## config.mk

```make
export PLATFORM = ihp-sg13g2
export DESIGN_NAME = display_scan_controller_flat
export DESIGN_NICKNAME = d
export VERILOG_FILES = /design/src/rtl/display_scan_controller_if.sv /design/src/rtl/display_scan_controller.sv /design/src/flat_wrapper.sv
export SDC_FILE = /design/constraint.sdc
export NUM_CORES = 1
export LEC_CHECK = 0
export BUFFER_PORTS_ARGS = -buffer_cell sg13g2_buf_2
export CORE_UTILIZATION = 55
export CTS_CLUSTER_DIAMETER = 30
export DETAILED_ROUTE_END_ITERATION = 16
export GPL_ROUTABILITY_DRIVEN = 0
export PLACE_DENSITY = 0.75
export SLEW_MARGIN = 30
export SYNTH_ARGS = -nofsm -noshare
export SYNTH_HDL_FRONTEND = slang
export SYNTH_SLANG_ARGS = --single-unit
```

## constraint.sdc

```tcl
create_clock -name clk -period 2.8 [get_ports clk]
set_clock_uncertainty 0.2 [all_clocks]
set_input_delay 0.28 -clock clk [delete_from_list [all_inputs] [get_ports clk]]
set_output_delay 0.28 -clock clk [all_outputs]
set_load 0.01 [all_outputs]
```

## src/rtl/display_scan_controller_if.sv

```systemverilog
// Bundles the measurement inputs and the scanned display outputs of display_scan_controller.
// The master drives the values to show; the slave (controller) drives the digit scan.
interface display_scan_controller_if;
  logic [7:0] frecuencia;
  logic [9:0] corriente;
  logic       mode_sel;
  logic [3:0] anode;
  logic [3:0] bcd_digit;
  logic       busy;
  logic       frame_done;

  modport master (
    output frecuencia, corriente, mode_sel,
    input  anode, bcd_digit, busy, frame_done
  );

  modport slave (
    input  frecuencia, corriente, mode_sel,
    output anode, bcd_digit, busy, frame_done
  );
endinterface

```

## src/rtl/display_scan_controller.sv

```systemverilog
// Four-digit multiplexed display driver: converts the selected binary value to BCD once per
// scan frame (double dabble, one step per cycle) and scans it out with leading-zero blanking.
module display_scan_controller #(
  parameter int unsigned PRESCALE = 50000
) (
  input logic                        clk,
  input logic                        reset,
  display_scan_controller_if.slave   bus
);

  localparam int unsigned CntW = (PRESCALE > 1) ? $clog2(PRESCALE) : 1;

  typedef enum logic [1:0] {StIdle, StLoad, StConvert} state_e;

  state_e       state_q;
  logic [CntW-1:0] count_q;
  logic [1:0]   idx_q;
  logic [3:0]   anode_q;
  logic [3:0]   bcd_digit_q;
  logic         busy_q;
  logic         frame_done_q;
  logic [15:0]  disp_q;
  logic [15:0]  bcd_q;
  logic [9:0]   operand_q;
  logic [3:0]   step_q;

  logic         tick;
  logic         commit;
  logic [1:0]   idx_d;
  logic [15:0]  disp_d;
  logic [15:0]  adj;
  logic [25:0]  shifted;
  logic [3:0]   sel;
  logic         blank;

  assign tick   = (count_q == CntW'(PRESCALE - 1));
  assign commit = (state_q == StConvert) && (step_q == 4'd9);

  always_comb begin
    adj = bcd_q;
    for (int n = 0; n < 4; n++) begin
      if (bcd_q[4*n +: 4] >= 4'd5) adj[4*n +: 4] = bcd_q[4*n +: 4] + 4'd3;
    end
    shifted = {adj, operand_q} << 1;

    idx_d  = tick ? idx_q + 2'd1 : idx_q;
    disp_d = commit ? shifted[25:10] : disp_q;

    // Digit and blanking look at next-cycle index/display so the nibble lines up with anode.
    sel   = disp_d[{idx_d, 2'b00} +: 4];
    blank = 1'b0;
    case (idx_d)
      2'd1:    blank = (disp_d[15:4] == 12'd0);
      2'd2:    blank = (disp_d[15:8] == 8'd0);
      2'd3:    blank = (disp_d[15:12] == 4'd0);
      default: blank = 1'b0;
    endcase
  end

  always_ff @(posedge clk) begin
    if (reset) begin
      state_q      <= StLoad;
      count_q      <= '0;
      idx_q        <= 2'd0;
      anode_q      <= 4'b0001;
      bcd_digit_q  <= 4'h0;
      busy_q       <= 1'b0;
      frame_done_q <= 1'b0;
      disp_q       <= 16'd0;
      bcd_q        <= 16'd0;
      operand_q    <= 10'd0;
      step_q       <= 4'd0;
    end else begin
      count_q      <= tick ? '0 : count_q + CntW'(1);
      idx_q        <= idx_d;
      anode_q      <= 4'b0001 << idx_d;
      disp_q       <= disp_d;
      bcd_digit_q  <= blank ? 4'hF : sel;
      frame_done_q <= 1'b0;

      case (state_q)
        StIdle: begin
          if (tick && (idx_q == 2'd3)) begin
            state_q <= StLoad;
            busy_q  <= 1'b1;
          end
        end
        StLoad: begin
          operand_q <= bus.mode_sel ? {2'b00, bus.frecuencia} : bus.corriente;
          bcd_q     <= 16'd0;
          step_q    <= 4'd0;
          state_q   <= StConvert;
          busy_q    <= 1'b1;
        end
        StConvert: begin
          bcd_q     <= shifted[25:10];
          operand_q <= shifted[9:0];
          step_q    <= step_q + 4'd1;
          if (step_q == 4'd9) begin
            state_q      <= StIdle;
            busy_q       <= 1'b0;
            frame_done_q <= 1'b1;
          end
        end
        default: state_q <= StIdle;
      endcase
    end
  end

  assign bus.anode      = anode_q;
  assign bus.bcd_digit  = bcd_digit_q;
  assign bus.busy       = busy_q;
  assign bus.frame_done = frame_done_q;

endmodule
```

## src/flat_wrapper.sv

```systemverilog
// flat-port wrapper written by rule: the top's interface ports become plain ports
module display_scan_controller_flat 
#(
  parameter int unsigned PRESCALE = 50000
)
  (clk, reset, bus_frecuencia, bus_corriente, bus_mode_sel, bus_anode, bus_bcd_digit, bus_busy, bus_frame_done);
  display_scan_controller_if bus_i ();
  input logic clk;
  input logic reset;
  input wire logic [$bits(bus_i.frecuencia)-1:0] bus_frecuencia;
  input wire logic [$bits(bus_i.corriente)-1:0] bus_corriente;
  input wire logic [$bits(bus_i.mode_sel)-1:0] bus_mode_sel;
  output wire logic [$bits(bus_i.anode)-1:0] bus_anode;
  output wire logic [$bits(bus_i.bcd_digit)-1:0] bus_bcd_digit;
  output wire logic [$bits(bus_i.busy)-1:0] bus_busy;
  output wire logic [$bits(bus_i.frame_done)-1:0] bus_frame_done;
  assign bus_i.frecuencia = bus_frecuencia;
  assign bus_i.corriente = bus_corriente;
  assign bus_i.mode_sel = bus_mode_sel;
  assign bus_anode = bus_i.anode;
  assign bus_bcd_digit = bus_i.bcd_digit;
  assign bus_busy = bus_i.busy;
  assign bus_frame_done = bus_i.frame_done;
  display_scan_controller #(.PRESCALE(PRESCALE)) u_core (.clk(clk), .reset(reset), .bus(bus_i));
endmodule
```

## ihp-sg13g2_excerpts/config.mk

```make
# Excerpt of ihp-sg13g2/config.mk
# A value set with ?= is a default, which the design's own settings replace.
export DONT_USE_CELLS += \
sg13g2_lgcp_1 \
sg13g2_sighold \
sg13g2_slgcp_1 \
sg13g2_dfrbp_2
export CORE_MARGIN ?= 17.5
export PLACE_DENSITY ?= 0.65
export MIN_ROUTING_LAYER    ?= Metal2
export MAX_ROUTING_LAYER    ?= Metal5
```

## ihp-sg13g2_excerpts/tech.lef

```lef
# Excerpt of ihp-sg13g2/lef/sg13g2_tech.lef
LAYER Metal2
  TYPE ROUTING ;
  DIRECTION VERTICAL ;
  PITCH 0.48 ;
  WIDTH 0.20 ;
END Metal2
LAYER Metal3
  TYPE ROUTING ;
  DIRECTION HORIZONTAL ;
  PITCH 0.42 ;
  WIDTH 0.20 ;
END Metal3
LAYER Metal4
  TYPE ROUTING ;
  DIRECTION VERTICAL ;
  PITCH 0.48 ;
  WIDTH 0.20 ;
END Metal4
LAYER Metal5
  TYPE ROUTING ;
  DIRECTION HORIZONTAL ;
  PITCH 0.42 ;
  WIDTH 0.20 ;
END Metal5
# Excerpt of ihp-sg13g2/lef/sg13g2_stdcell.lef
SITE CoreSite
  CLASS CORE ;
  SIZE 0.48 BY 3.78 ;
END CoreSite
```

## ihp-sg13g2_excerpts/setRC.tcl

```tcl
# Excerpt of ihp-sg13g2/setRC.tcl
# kohm/um and pF/um, for estimates until the routed wires are extracted.
set_layer_rc -layer Metal2 -resistance 2.53519E-03 -capacitance 1.69121E-04
set_layer_rc -layer Metal3 -resistance 1.54329E-03 -capacitance 1.82832E-04
set_layer_rc -layer Metal4 -resistance 6.31424E-04 -capacitance 1.66454E-04
set_layer_rc -layer Metal5 -resistance 6.84051E-04 -capacitance 8.57431E-05
set_wire_rc -signal -resistance 2.07259E-03 -capacitance 1.73072E-04
set_wire_rc -clock -resistance 2.48603E-03 -capacitance 1.44812E-04
```

## ihp-sg13g2_excerpts/cells.lib

```liberty
/* Excerpt of the cell library that the flow read, with its values unchanged. It holds, for a
   selection of cell families, the type with the most total area after synthesis of the first run.
   Some cells of the worst setup path after layout of the first run are included. Delay tables are
   given for some arcs of that path. Where several tables fit an arc's edges, the slowest sets its
   delay; tables that set no delay on this path are left out. The other tables are samples, cut to
   their first index points. Other cells, attributes and tables are omitted. */
/* ihp-sg13g2/lib/sg13g2_stdcell_typ_1p20V_25C.lib */
library (sg13g2_stdcell_typ_1p20V_25C) {
  delay_model : table_lookup;
  capacitive_load_unit (1,pf);
  leakage_power_unit : "1pW";
  time_unit : "1ns";
  voltage_unit : "1V";
  nom_temperature : 25;
  nom_voltage : 1.2;
  operating_conditions (sg13g2_stdcell_typ_1p20V_25C) {
    process : 1;
    temperature : 25;
    voltage : 1.2;
  }
  lu_table_template (TIMING_DELAY_7x7ds1) {
    variable_1 : input_net_transition;
    variable_2 : total_output_net_capacitance;
  }
  power_lut_template (passive_POWER_7x1ds1) {
    variable_1 : input_transition_time;
  }
  cell (sg13g2_a21o_1) {
    area : 12.7008;
    pin (X) {
      direction : "output";
      function : "((A1*A2)+B1)";
      max_capacitance : 0.3;
      timing () {
        related_pin : "A1";
        timing_sense : positive_unate;
        timing_type : combinational;
        when : "!B1";
        cell_fall (TIMING_DELAY_7x7ds1) {
          index_1 ("0.0186, 0.0966, 0.174, 0.3294, 0.6408, 1.263, 2.5074");
          index_2 ("0.001, 0.0234, 0.039, 0.0648, 0.108, 0.18, 0.3");
          values ( \
            "0.0920313, 0.15567, 0.191379, 0.249237, 0.345431, 0.50541, 0.771917", \
            "0.121914, 0.18623, 0.222115, 0.27992, 0.376049, 0.536137, 0.802504", \
            "0.142003, 0.208081, 0.244239, 0.302252, 0.39852, 0.558587, 0.824769", \
            "0.171254, 0.24099, 0.277612, 0.336056, 0.432499, 0.592608, 0.85904", \
            "0.209216, 0.28636, 0.324124, 0.382978, 0.479533, 0.63979, 0.906487", \
            "0.254496, 0.345753, 0.386177, 0.447115, 0.543385, 0.703412, 0.970003", \
            "0.310362, 0.422948, 0.468375, 0.53322, 0.633791, 0.795325, 1.06228" \
          );
        }
      }
    }
    pin (A1) {
      direction : "input";
      capacitance : 0.00271758;
    }
    pin (A2) {
      direction : "input";
      capacitance : 0.00280734;
    }
    pin (B1) {
      direction : "input";
      capacitance : 0.00263163;
    }
  }
  cell (sg13g2_buf_1) {
    area : 7.2576;
    pin (X) {
      direction : "output";
      function : "A";
      max_capacitance : 0.3;
      timing () {
        related_pin : "A";
        timing_sense : positive_unate;
        timing_type : combinational;
        cell_rise (TIMING_DELAY_7x7ds1) {
          index_1 ("0.0186, 0.0966, 0.174, 0.3294, 0.6408, 1.263, 2.5074");
          index_2 ("0.001, 0.0234, 0.039, 0.0648, 0.108, 0.18, 0.3");
          values ( \
            "0.0497009, 0.115315, 0.158891, 0.230819, 0.350969, 0.551218, 0.884669", \
            "0.0829743, 0.149228, 0.192875, 0.26469, 0.385024, 0.585176, 0.91895", \
            "0.103788, 0.170779, 0.214343, 0.286279, 0.406452, 0.606907, 0.940268", \
            "0.132908, 0.202704, 0.246186, 0.317797, 0.437829, 0.63809, 0.971759", \
            "0.172056, 0.249008, 0.292117, 0.363637, 0.483223, 0.683356, 1.01661", \
            "0.224761, 0.315172, 0.358203, 0.429152, 0.5489, 0.747993, 1.08054", \
            "0.295565, 0.406667, 0.45348, 0.525325, 0.64542, 0.845755, 1.1786" \
          );
        }
      }
    }
    pin (A) {
      direction : "input";
      capacitance : 0.00226339;
    }
  }
  cell (sg13g2_dfrbpq_1) {
    area : 48.9888;
    cell_leakage_power : 510.516;
    pin (Q) {
      direction : "output";
      function : "IQ";
      max_capacitance : 0.3;
    }
    pin (CLK) {
      direction : "input";
      capacitance : 0.00276968;
      internal_power () {
        rise_power (passive_POWER_7x1ds1) {
          index_1 ("0.0186, 0.0966, 0.174");
          values ( \
            "0.0110468, 0.0106605, 0.0106869" \
          );
        }
      }
    }
    pin (D) {
      direction : "input";
      capacitance : 0.00141962;
    }
    pin (RESET_B) {
      direction : "input";
      capacitance : 0.00508666;
    }
    ff (IQ,IQN) {
      clear : "RESET_B'";
      clocked_on : "CLK";
      next_state : "D";
    }
  }
  cell (sg13g2_mux2_1) {
    area : 18.144;
    cell_leakage_power : 246.339;
    pin (X) {
      direction : "output";
      function : "(!S*A0)+(S*A1)";
      max_capacitance : 0.3;
    }
    pin (A0) {
      direction : "input";
      capacitance : 0.00278055;
    }
    pin (A1) {
      direction : "input";
      capacitance : 0.00288461;
    }
    pin (S) {
      direction : "input";
      capacitance : 0.00505031;
    }
  }
  cell (sg13g2_nand2_1) {
    area : 7.2576;
    pin (Y) {
      direction : "output";
      function : "!(A*B)";
      max_capacitance : 0.3;
      timing () {
        related_pin : "A";
        timing_sense : negative_unate;
        timing_type : combinational;
        cell_fall (TIMING_DELAY_7x7ds1) {
          index_1 ("0.0186, 0.0966, 0.174, 0.3294, 0.6408, 1.263, 2.5074");
          index_2 ("0.001, 0.0234, 0.039, 0.0648, 0.108, 0.18, 0.3");
          values ( \
            "0.0301493, 0.124142, 0.187883, 0.29313, 0.469409, 0.762919, 1.25192", \
            "0.0529312, 0.165599, 0.230177, 0.335584, 0.511926, 0.805905, 1.2946", \
            "0.0657727, 0.201198, 0.27019, 0.377409, 0.55381, 0.84744, 1.33675", \
            "0.083334, 0.257155, 0.338092, 0.455491, 0.636576, 0.930417, 1.41947", \
            "0.108238, 0.339725, 0.442995, 0.58445, 0.789091, 1.09727, 1.58804", \
            "0.142924, 0.458353, 0.594399, 0.778627, 1.03151, 1.38982, 1.91688", \
            "0.191579, 0.617376, 0.80621, 1.05328, 1.38733, 1.84044, 2.47157" \
          );
        }
      }
    }
    pin (A) {
      direction : "input";
      capacitance : 0.00288593;
    }
    pin (B) {
      direction : "input";
      capacitance : 0.00297812;
    }
  }
  cell (sg13g2_nor2_1) {
    area : 7.2576;
    cell_leakage_power : 82.9235;
    pin (Y) {
      direction : "output";
      function : "!(A+B)";
      max_capacitance : 0.3;
    }
    pin (A) {
      direction : "input";
      capacitance : 0.00304068;
    }
    pin (B) {
      direction : "input";
      capacitance : 0.00291906;
    }
  }
}
```

## After elaboration in Yosys (flattened, before gate mapping)

Cells that the tools add are included.

| operators by class | value |
|---|---|
| add/sub/neg operators | 7 |
| multiply operators | 0 |
| divide/modulo/power cells | 0 |
| order comparisons | 4 |
| equal/unequal tests | 10 |
| shifts and indexed selects | 2 |
| multiplexer cells | 19 |
| bitwise operators | 1 |
| reduce and logical (&&, ||, !) cells | 12 |

Operators by type and width:

| cell | count |
|---|---|
| 16-bit case mux with 2 select lines | 1 |
| 10-bit case mux with 2 select lines | 1 |
| 16-bit by 1-bit adder with 16-bit output, second input constant | 1 |
| 16-bit equality test, second input constant | 1 |
| 4-bit by 3-bit greater-or-equal comparator with 1-bit output, second input constant | 4 |
| 16-bit 2-to-1 mux | 1 |
| 4-bit 2-to-1 mux | 4 |
| 16-bit by 5-bit variable part select with 4-bit output | 1 |
| 4-bit by 2-bit adder with 4-bit output, second input constant | 3 |
| 12-bit logical NOT | 1 |
| 10-bit 2-to-1 mux | 1 |
| 2-bit equality test, second input constant | 4 |
| 8-bit logical NOT | 1 |
| 4-bit case mux with 2 select lines | 1 |
| 2-bit 2-to-1 mux | 3 |
| 1-bit case mux with 3 select lines | 2 |
| 2-bit case mux with 3 select lines | 1 |
| 4-bit by 1-bit adder with 4-bit output, second input constant | 1 |
| 2-bit by 1-bit equality test with 1-bit output, second input constant | 2 |
| 4-bit equality test, second input constant | 1 |
| 4-bit logical NOT | 1 |
| 2-bit OR reduction | 2 |
| 1-bit by 2-bit << shifter with 4-bit output, first input constant | 1 |
| 3-bit by 2-bit adder with 3-bit output, second input constant | 1 |
| 12 further kinds | 15 |

| storage, ports and cells | value |
|---|---|
| flip-flop bits (word level) | 76 |
| bits in latches | 0 |
| bits in writable memories | 0 |
| memory bits (read-only) | 0 |
| bits of input ports | 21 |
| logic and storage cells | 66 |
| memories kept | 0 |

## Depth between registers and ports, before layout

Gate-level depths: netlist of the first run.

| depth | value |
|---|---|
| word-level depth | 6 |
| mapped depth | 10 |

## Least setup slack after synthesis of the first run

OpenSTA, ideal clock, no wires.

| timing path | value |
|---|---|
| kind | reg2reg |
| start | register u_core.count_q[0] |
| end | register u_core.count_q[15] |
| library setup time | 120 ps |
| data arrival time | 1313 ps |
| required time | 2480 ps |
| path slack | 1167 ps |
| cell stages (with the launch flop) | 11 |
| path through | dfrbpq_1 > buf_8 > and4_1 > buf_8 > nand4_1 > nor2_2 > and3_1 > buf_8 > nand4_1 > xor2_1 > nor2_2 |

| on the way | value |
|---|---|
| word-level cells in the longest chain between the ends | 2 |

Ends and longest elaborated chain:

| element | line | RTL |
|---|---|---|
| from (decl) | display_scan_controller.sv:16 | `logic [CntW-1:0] count_q;` |
| from (signal assigned) | display_scan_controller.sv:74 | `count_q <= tick ? '0 : count_q + CntW'(1);` |
| parallel branches: the longest is 2 deep, another holds 16-bit by 1-bit adder with 16-bit output | n/a |  |

Parallel ways; which one is timed is not known.
A chain may end at the register's enable or synchronous reset.

## Final worst setup path of the first run

| timing path | value |
|---|---|
| start | register u_core.step_q[2] |
| end | register u_core.bcd_digit_q[2] (netlist: u_core.bus.bcd_digit[2]) |

| on the way | value |
|---|---|
| word-level cells in the longest chain between the ends | 6 |

Ends and longest elaborated chain:

| element | line | RTL |
|---|---|---|
| from (decl) | display_scan_controller.sv:25 | `logic [3:0] step_q;` |
| from (signal assigned) | display_scan_controller.sv:98 | `step_q <= step_q + 4'd1;` |
| 4-bit equality test (*) | display_scan_controller.sv:37 | `assign commit = (state_q == StConvert) && (step_q == 4'd9);` |
| 1-bit logical AND (*) | display_scan_controller.sv:37 |  |
| 16-bit 2-to-1 mux (*) | display_scan_controller.sv:47 | `disp_d = commit ? shifted[25:10] : disp_q;` |
| parallel branches: the longest is 2 deep, another holds 16-bit by 5-bit variable part select with 4-bit output | n/a |  |
| 4-bit 2-to-1 mux (*) | display_scan_controller.sv:78 | `bcd_digit_q <= blank ? 4'hF : sel;` |
| to (signal assigned) | display_scan_controller.sv:78 |  |
| to (decl) | display_scan_controller.sv:19 | `logic [3:0] bcd_digit_q;` |

Mark *: on every way between the ends.

## Use of the excerpt's cells after synthesis of the first run

Cells by type:

| cell type | count | area of all instances (um2) |
|---|---|---|
| dfrbpq_1 | 76 | 3723.1 |
| nor2_1 | 73 | 529.8 |
| mux2_1 | 23 | 417.3 |
| nand2_1 | 44 | 319.3 |
| buf_1 | 39 | 283.0 |
| a21o_1 | 7 | 88.9 |
| other types (28) | 262 | 2787.7 |
| total | 524 | 8149.2 |

## Slew, load and delay along the final worst setup path of the first run

With extracted wires. A load is pins plus wire; the timer also models wire resistance, so a delay can differ from the table's value at that load.

| launch | value |
|---|---|
| kind | reg2reg |
| clock arrival at the launching flip-flop | 0.3302 ns |

Arc by arc:

| cell type | pins | edges | input wire delay (ns) | input transition (ns) | fanout | output load (pF) | cell delay (ns) |
|---|---|---|---|---|---|---|---|
| dfrbpq_1 | CLK->Q | rise->fall | 0.0000 | 0.0323 | 5 | 0.0187 | 0.2042 |
| nand2b_1 | A_N->Y | fall->fall | 0.0002 | 0.0652 | 5 | 0.0223 | 0.1732 |
| nor3_2 | B->Y | fall->rise | 0.0003 | 0.1420 | 7 | 0.0389 | 0.2759 |
| buf_1 | A->X | rise->rise | 0.0009 | 0.2744 | 8 | 0.0331 | 0.2182 |
| buf_1 | A->X | rise->rise | 0.0007 | 0.1417 | 8 | 0.0347 | 0.1931 |
| buf_1 | A->X | rise->rise | 0.0006 | 0.1473 | 5 | 0.0199 | 0.1530 |
| nand2_1 | A->Y | rise->fall | 0.0002 | 0.0899 | 2 | 0.0104 | 0.0975 |
| mux2_1 | A0->X | fall->fall | 0.0001 | 0.0789 | 1 | 0.0045 | 0.1335 |
| a21o_1 | A1->X | fall->fall | 0.0000 | 0.0397 | 1 | 0.0051 | 0.1118 |
| a21oi_1 | A1->Y | fall->rise | 0.0001 | 0.0331 | 1 | 0.0033 | 0.0656 |

| at the end point | value |
|---|---|
| data arrival time | 1.9590 ns |
| required time | 2.8031 ns |
| path slack | 0.8442 ns |

==> key figures, run 1 <==
GRT
  – Metal4 Usage GRT: 0.00167
  – Metal3 global-route usage: 0.125
  – Busiest grt layer: Metal2
  – First-pass GRT wire length: approximately 23,000 µm
  – Grt ovf: 0
  – Antenna violations before repair: 0
  – Vias in the first global route: approximately 3.8k
  – Global Route Usage Sum: 0.0826
  – GR Util Metal2: 0.213
  – Largest net degree at the start of global routing: 17

Die
  – Die area: around 25,000 µm²
  – Num rows: 31
  – Initial Utilization: 0.573
  – Tap cell count: 0
  – CORE AREA: approximately 14,000 µm²
  – Die width: about 160 µm
  – Die Ht: roughly 160 µm
  – IO Pins: 31

Timing
  – Final hold violation count: 0
  – Max-slew headroom: 0.859
  – Total negative slack for setup checks: 0 ns
  – Final period util: 0.699
  – Peak Freq: between 500 and 600 MHz
  – Worst Tran Pin Value: roughly 0.35 ns
  – Setup Viol. Count Final: 0
  – Tmin final: between 1.5 and 2 ns
  – RSZ-0062 raised after global routing: no
  – Max-fanout violation count: 1
  – Slew Viols, Final: 0
  – Setup slack after layout: between 0.8 and 0.9 ns

Synthesis
  – #FFs+latches synth: 76
  – Synthesized cell area: 8150 µm²
  – Commonest cells in the netlist: dfrbpq_1, nor2_1, nand2_1
  – Leading post-synthesis cells by cell area: dfrbpq_1, nor2_1, mux2_1, a21oi_1, o21ai_1
  – Ys Warns: 1
  – Post-Synthesis Cells: roughly 520
  – Most common cell in the netlist: dfrbpq_1
  – Post-Syn Area per Cell: around 16 µm²
  – Library cells used by synthesis: 34
  – Top cell type's share of synthesized area: 0.457
  – Seq/Total Area, Yosys: 0.457
  – Area leader, netlist: dfrbpq_1
  – Main synth FF type: dfrbpq_1

Placed design
  – Setup WS pre-CTS: 0.867 ns
  – Hpwl dp: 11,100 µm
  – Dpl cells: a little over 600
  – I/O Buffers: 30

Worst setup path
  – Critical path data arrival time: about 2.0 ns
  – Worst Path Required: 2.80 ns
  – Worst Path Max Fanout: 8
  – Worst Setup End Kind: register
  – CP startpoint kind: register
  – Critical path class: reg -> reg

Routing
  – Vias per cell: about 6.0
  – Post-route ant nets: 0
  – Initial detailed-routing violation count: between 150 and 200
  – WL Metal3: roughly 6000 µm
  – Router iterations before antenna repair: 4
  – Metal2 WL: between 7000 and 8000 µm
  – Wirelength per Cell: roughly 22 µm
  – Final wirelength: 14,200 µm
  – Number of remaining DRC errors: 0
  – Vias: between 3k and 4k
  – WL Metal4: 626 µm

Power and ir drop
  – Leakage power: 0.351 µW
  – P per Cell Area: ~250 nW/µm²
  – Max IR drop VDD: about 3.7 mV

Job
  – # Max-Cap Violations: 0

Status
  – Failing checks: fanout limit
  – Status: finished, violations left

Layout
  – Fillers: 722
  – Finished Layout Cells: ~640
  – Area of the multi-input gates: ~4000 µm²
  – Share of post-route cells with drive strength above 1: 0.0840
  – Register area: between 3000 and 4000 µm²
  – Antenna cells: 0
  – Nets@finish: between 600 and 700
  – Final Core Density: 0.652
  – Area grow syn2layout: 13.8%

Clocking
  – Clk Latency, worst-skew pair: around 0.34 ns
  – Hold Buf Count CTS: 2
  – Clk buf depth: 2
  – Clk pin slew, worst setup/hold paths: around 0.030 ns
  – Total setup buffers inserted after CTS: 0
  – TritonCTS Buffers: 17
  – Clock Sink Count: between 70 and 80
  – CTS tree: built
  – Root Buffer: buf_4
  – H-tree depth: 4
  – PostCTS Resize Cnt: 0

Worst hold path
  – Worst Hold Class: in -> reg
[metal layers]
metal | part of all wire | vias to the layer above
Metal1 | - | 2031
Metal2 | 0.53 | 1693
Metal3 | 0.42 | 114
Metal4 | 0.044 | 2
Metal5 | 0.0011 | -
[logic make-up (layout without fill, tap and decap cells)]
logic type	Yosys count	after routing	synth area share
buf+inv	59	103	0.0601
other cells	1	76	0.000891
simple gates	223	223	0.240
xor+xnor	20	20	0.0356
flops	76	76	0.457
compound gates	120	120	0.146
mux	25	25	0.0606
[report_power, final]
part | internal (µW) | switching, µW | total (µW)
sequential | 1480 | 8.00 | 1490
combinational | 30.7 | 55.2 | 85.9
clock | 435 | 287 | 722
total | 1950 | 350 | 2300
[critical path: stages (launching register included)]
cell and delay (ns):
dfrbpq_1 0.20, nand2b_1 0.17, nor3_2 0.28, buf_1 0.22
buf_1 0.19, buf_1 0.15, nand2_1 0.10, mux2_1 0.13
a21o_1 0.11, a21oi_1 0.07
[cells in the final DEF (no fill, tap or decap), drive strengths merged, types with 3 or more instances in the layout]
cell type    netlist  layout
buf               48      85
dfrbpq            76      76
tiehi              1      76
nor2              75      75
nand2             44      44
a21oi             40      40
o21ai             40      40
a22oi             28      28
mux2              23      23
and2              19      19
nand3             16      16
inv               11      15
nor3              14      14
xnor2             11      11
and3              10      10
nand2b            10      10
xor2               9       9
nor2b              7       7
a21o               7       7
or2                7       7
nand4              7       7
nor4               7       7
a221oi             5       5
or3                3       3
dlygate4sd3        0       3
[state kept, by name, indices dropped and copies added (netlist names)]
signal	cells
u_core.bus.frame_done	1
u_core.step_q	4
u_core.state_q	2
u_core.bus.anode	4
u_core.disp_q	16
u_core.operand_q	10
u_core.idx_q	2
u_core.bcd_q	16
u_core.count_q	16
u_core.bus.busy	1
u_core.bus.bcd_digit	4
[worst paths after layout]
path	cells after the start	end	slack (ns)	from
hold reg to reg	2	u_core.operand_q[8]	0.09	u_core.operand_q[8]
hold / removal	4	u_core.operand_q[8]	0.04	bus_mode_sel
setup / recovery	9	u_core.bus.bcd_digit[2]	0.84	u_core.step_q[2]
setup reg to reg	9	u_core.bus.bcd_digit[2]	0.84	u_core.step_q[2]
[layout make-up]
| type | count | share of cell area |
|---|---|---|
| multi-input combinational | 388 | 0.424 |
| sequential | 76 | 0.401 |
| timing repair buffer | 71 | 0.0644 |
| tie | 76 | 0.0595 |
| clock buffer | 17 | 0.0423 |
| inverter | 11 | 0.00646 |
| clock inverter | 4 | 0.00235 |
[metrics by stage]
step	hold slack [ns]	power, µW	cell area (µm²)
floorplan	0.0743	1560	8690
global placement	0.0868	1590	8810
detailed placement	0.0870	1590	8810
CTS	0.00609	2320	9260
global route	0.0469	2380	9280
finish	0.0414	2300	9280
(Power assumes the default switching activity.)
==> inputs of run 2 (changes only) <==
Clock period 2.8 ns to 1.8 ns, I/O delays scaled along.
==> run 2 against run 1 <==
Against the previous run: the flow still finishes with violations (fanout limit); routed wire length increased by 5.3%; cell area rose by 4.3%; power up 57%; critical path depth down 2; sequential power is 56% higher; die area unchanged; non-clock buffer count rose by 31; final cell count is 4.8% higher; sequential share of layout area fell by 1.7 points; clock power is 55% higher; count of clock-buffer cells in the layout unchanged; sequential cell count did not move; critical endpoint is now u_core.count_q[15]; largest cell class unchanged; largest power group unchanged.
==> key figures, run 2 (same netlist as run 1, synthesis figures left out) <==
Status
  – Status: finished, violations left
  – Failing checks: fanout limit

Timing
  – Slew Viols, Final: 0
  – Final period util: 0.949
  – Tmin final: 1.71 ns
  – Final hold violation count: 0
  – Worst Tran Pin Value: about 0.30 ns
  – Max-fanout violation count: 1
  – Peak Freq: between 500 and 600 MHz
  – Setup slack after layout: ~0.092 ns
  – Max-slew headroom: 0.882
  – Setup Viol. Count Final: 0

Layout
  – Area grow syn2layout: 18.7%
  – Commonest non-fill, non-tap cells in the layout: dfrbpq_1, tiehi, nor2_1
  – Final Core Density: 0.680
  – Share of post-route cells with drive strength above 1: 0.0905
  – Antenna cells: 0
  – Fillers: between 700 and 800
  – Largest registers: u_core.bcd_q: 16 flops, u_core.count_q: 16 flops, u_core.disp_q: 16 flops
  – Nets@finish: slightly below 700

Clocking
  – Clk Latency, worst-skew pair: 0.34 ns
  – CTS tree: built
  – Clk buf depth: 2
  – Clk pin slew, worst setup/hold paths: approximately 0.030 ns
  – TritonCTS Buffers: 17
  – H-tree depth: 4
  – Clock Sink Count: 76
  – Root Buffer: buf_4

Worst setup path
  – Worst Path Required: around 1.8 ns
  – CP startpoint kind: register
  – Worst Path Max Fanout: 8
  – R2r setup slk: approximately 0.092 ns
  – Critical path data arrival time: approximately 1.7 ns
  – Worst Setup End Kind: register
  – Critical path class: reg -> reg

GRT
  – Grt ovf: 0
  – First-pass GRT wire length: approximately 24,000 µm
  – Antenna violations before repair: 0
  – Vias in the first global route: roughly 3.8k
  – Largest net degree at the start of global routing: 17
  – Global Route Usage Sum: 0.0872

Routing
  – WL Metal4: roughly 540 µm
  – Wirelength per Cell: about 22 µm
  – Metal2 WL: roughly 8400 µm
  – Vias per cell: between 5 and 6
  – Top routing layer in use: Metal5
  – Post-route ant nets: 0
  – Number of remaining DRC errors: 0
  – Router iterations before antenna repair: 4
  – WL Metal3: a little over 6000 µm
  – Vias: roughly 4.0k
  – Initial detailed-routing violation count: approximately 260
  – Final wirelength: 15,000 µm

Placed design
  – Setup WS pre-CTS: a little under 0.05 ns
  – Hpwl dp: between 10,000 and 15,000 µm
  – I/O Buffers: 30

Power and ir drop
  – Max IR drop VDD: 24.3 mV
  – P per Cell Area: approximately 370 nW/µm²
  – Leakage power: between 0.3 and 0.4 µW

Die
  – Die area: ~25,000 µm²
  – Num rows: 31
  – Tap cell count: 0
  – Initial Utilization: 0.573
  – IO Pins: 31
  – CORE AREA: 14,200 µm²
  – Die Ht: between 150 and 200 µm
  – Die width: roughly 160 µm

Worst hold path
  – Worst Hold Class: reg -> reg

Job
  – # Max-Cap Violations: 0
run 2: what timing repair did:
action / in CTS / in global routing
setup buffers: 0 / 4
setup endpoints to repair: 0 / 11
hold buffers: 21 / 0
gates resized for setup: 0 / 5
endpoints found under the hold margin: 21 / 0
run 2: final cells by class:
type | instances | area (µm²) | share of cell area
clock buffer | 17 | 392 | 0.0405
clock inverter | 4 | 21.8 | 0.00225
tie | 76 | 552 | 0.0570
timing repair buffer | 102 | 992 | 0.103
sequential | 76 | 3720 | 0.385
multi-input combinational | 388 | 3940 | 0.407
inverter | 11 | 59.9 | 0.00619
run 2: report_power, final:
part | total [µW] | internal [µW] | switching, µW
clock network | 1120 | 676 | 447
logic | 164 | 73.8 | 90.6
registers | 2320 | 2310 | 13.2
run 2: per-layer routing:
metal	up-vias	track usage
Metal1	2097	-
Metal2	1788	0.234
Metal3	120	0.126
Metal4	2	0.000371
Metal5	-	0
run 2: path summary, 6_finish.rpt:
check,startpoint,to,cells after the start
hold / removal,u_core.operand_q[4],u_core.operand_q[4],2
hold reg to reg,u_core.operand_q[4],u_core.operand_q[4],2
setup reg to reg,u_core.count_q[0],u_core.count_q[15],7
setup / recovery,u_core.count_q[0],u_core.count_q[15],7
run 2: through the flow:
| step | setup TNS, ns | std cells | hold slack [ns] | instance area (µm²) | power [µW] |
|---|---|---|---|---|---|
| CTS | 0 | 670 | 0.101 | 9640 | 3630 |
| detailed placement | 0 | 628 | 0.0919 | 8880 | 2470 |
| global route | -0.0280 | 674 | 0.121 | 9680 | 3740 |
| finish | 0 | 674 | 0.0996 | 9680 | 3610 |
| global placement | 0 | 628 | 0.0851 | 8880 | 2470 |
| floorplan | 0 | 599 | 0.0743 | 8690 | 2430 |
run 2: critical path, cell delays in order, from the launching register on:
cell and delay, ns:
dfrbpq_1 0.23, and4_2 0.28, nand4_1 0.20, nor2_2 0.12, and3_1 0.20, nand4_1 0.16, xor2_1 0.14, nor2_2 0.05
==> inputs of run 3 (changes only) <==
Settings changed: PLACE_DENSITY 0.75 to 0.73.
==> run 3 against run 2 <==
Against the previous run: the flow still finishes with violations (fanout limit); sequential cell count unchanged; power decreased by 0.11%; critical path depth unchanged.
==> key figures, run 3 (same netlist as run 1, synthesis figures left out) <==
Timing
  – RSZ-0062 raised after global routing: no
  – Total negative slack for setup checks: 0 ns
  – Max-slew headroom: 0.888
  – Slew Viols, Final: 0
  – Final hold violation count: 0
  – Peak Freq: 591 MHz
  – Final period util: 0.940
  – Setup Viol. Count Final: 0
  – Tmin final: ~1.7 ns
  – Max-fanout violation count: 1
  – Worst Tran Pin Value: between 0.2 and 0.3 ns

Clocking
  – CTS tree: built
  – Clk Latency, worst-skew pair: between 0.3 and 0.4 ns
  – TritonCTS Buffers: 17
  – Root Buffer: buf_4
  – Clk buf depth: 2
  – H-tree depth: 4
  – Clk pin slew, worst setup/hold paths: 0.03 ns
  – Clock Sink Count: between 70 and 80

Worst setup path
  – Worst r2r path cells: 7
  – CP max-delay cell: and4_2
  – Worst Path Max Fanout: 8
  – Critical path class: reg -> reg
  – Crit-path max cell delay: approximately 0.27 ns
  – Reg-to-Reg Start: u_core.count_q[0]
  – CP Cell Sequence: and4_2 -> nand4_1 -> nor2_2 -> and3_1 -> nand4_1 -> xor2_1 -> nor2_2
  – FF-to-FF End: u_core.count_q[15]
  – CP top delay family: simple AND/OR/NAND/NOR gates
  – Worst Setup End Kind: register
  – CP startpoint kind: register
  – Worst Path Required: roughly 1.8 ns
  – R2r setup slk: between 0.1 and 0.15 ns
  – Buf/Inv on CP: 0
  – Critical path data arrival time: between 1.5 and 2 ns

Layout
  – Share of post-route cells with drive strength above 1: 0.0902
  – Largest registers: u_core.bcd_q: 16 flops, u_core.count_q: 16 flops, u_core.disp_q: 16 flops
  – Area of the multi-input gates: 3940 µm²
  – Antenna cells: 0
  – Fillers: between 700 and 800
  – Commonest non-fill, non-tap cells in the layout: dfrbpq_1, tiehi, nor2_1
  – Area grow syn2layout: 19.0%
  – Nets@finish: roughly 700
  – Register area: between 3000 and 4000 µm²

Worst hold path
  – Hold Path Sink: u_core.operand_q[2]
  – Hold Path Depth: 2
  – Worst Hold Class: reg -> reg
  – Hold_sp: u_core.operand_q[2]

Power and ir drop
  – Max IR drop VDD: about 7.7 mV
  – Total power: 3610 µW
  – Leakage power: roughly 0.33 µW
  – P per Cell Area: between 300 and 400 nW/µm²

GRT
  – Largest net degree at the start of global routing: 17
  – Vias in the first global route: just under 4k
  – Global Route Usage Sum: 0.0879
  – Grt ovf: 0
  – Antenna violations before repair: 0
  – First-pass GRT wire length: about 25,000 µm

Routing
  – Final wirelength: approximately 15,000 µm
  – Initial detailed-routing violation count: roughly 320
  – Number of remaining DRC errors: 0
  – Wirelength per Cell: between 20 and 25 µm
  – Router iterations before antenna repair: 4
  – Post-route ant nets: 0
  – Vias per cell: a little over 6
  – Vias: just over 4k

Die
  – Die width: roughly 160 µm
  – IO Pins: 31
  – Die Ht: approximately 160 µm
  – Tap cell count: 0
  – Die area: 24,600 µm²
  – CORE AREA: approximately 14,000 µm²
  – Initial Utilization: 0.573
  – Num rows: 31

Job
  – # Max-Cap Violations: 0

Placed design
  – Hpwl dp: 11,300 µm
  – I/O Buffers: 30

Status
  – Status: finished, violations left
  – Failing checks: fanout limit
## run 3: metrics by stage
stage                     utilization  hold slack [ns]  cell area, µm²  cells  setup slack, ns
after floorplan                     -           0.0743            8690    599            0.167
after global placement          0.625           0.0852            8890    629           0.0731
after detailed placement        0.625           0.0942            8890    629           0.0349
after CTS                       0.678            0.103            9650    671           0.0246
after global routing            0.682            0.126            9700    676          0.00361
final                           0.682            0.104            9700    676            0.109
## run 3: cell type report
cell class              count  area share
multi-input cells         388       0.406
flip-flops and latches     76       0.384
repair buffers            104       0.104
tie cells                  76      0.0569
clock buffers              17      0.0404
inverters                  11     0.00617
clock inverters             4     0.00224
## run 3: how the worst max path moves through the flow
stage,start,endpoint,slack (ns),cells after the start
final,u_core.count_q[0],u_core.count_q[15],0.11,7
after global routing,u_core.step_q[1],u_core.bus.bcd_digit[2],0.004,8
after CTS,u_core.count_q[7],u_core.bus.bcd_digit[1],0.02,7
after floorplan,u_core.count_q[0],u_core.count_q[15],0.17,10
after global placement,u_core.count_q[6],u_core.bus.bcd_digit[1],0.07,7
after detailed placement,u_core.count_q[6],u_core.bus.bcd_digit[1],0.03,7
## run 3: worst min-delay path, delay by kind of cell (launching register included)
| kind | cells | cell delay, ns |
|---|---|---|
| AND/OR/NAND/NOR | 1 | 0.03 |
| AO/OA/AOI/OAI | 1 | 0.06 |
| flip-flops | 1 | 0.18 |
## run 3: routing by layer
layer / up-vias / global-route usage / share of wire / wire length, µm
Metal5: - / 0 / 0.0035 / 54
Metal4: 6 / 0.000556 / 0.046 / 703
Metal3: 132 / 0.127 / 0.41 / 6310
Metal2: 1864 / 0.236 / 0.54 / 8200
Metal1: 2091 / - / - / -
## run 3: where the power goes
| part | internal, µW | switching [µW] | total, µW |
|---|---|---|---|
| clock | 676 | 443 | 1120 |
| combinational | 73.7 | 91.9 | 166 |
| sequential | 2310 | 12.7 | 2320 |
| total | 3060 | 548 | 3610 |
## run 3: timing repair
| item | CTS | global route |
|---|---|---|
| gates resized for setup | 0 | 4 |
| endpoints found under the setup margin | 0 | 12 |
| setup buffers | 0 | 5 |
| hold endpoints to repair | 16 | 0 |
| hold buffers | 21 | 0 |
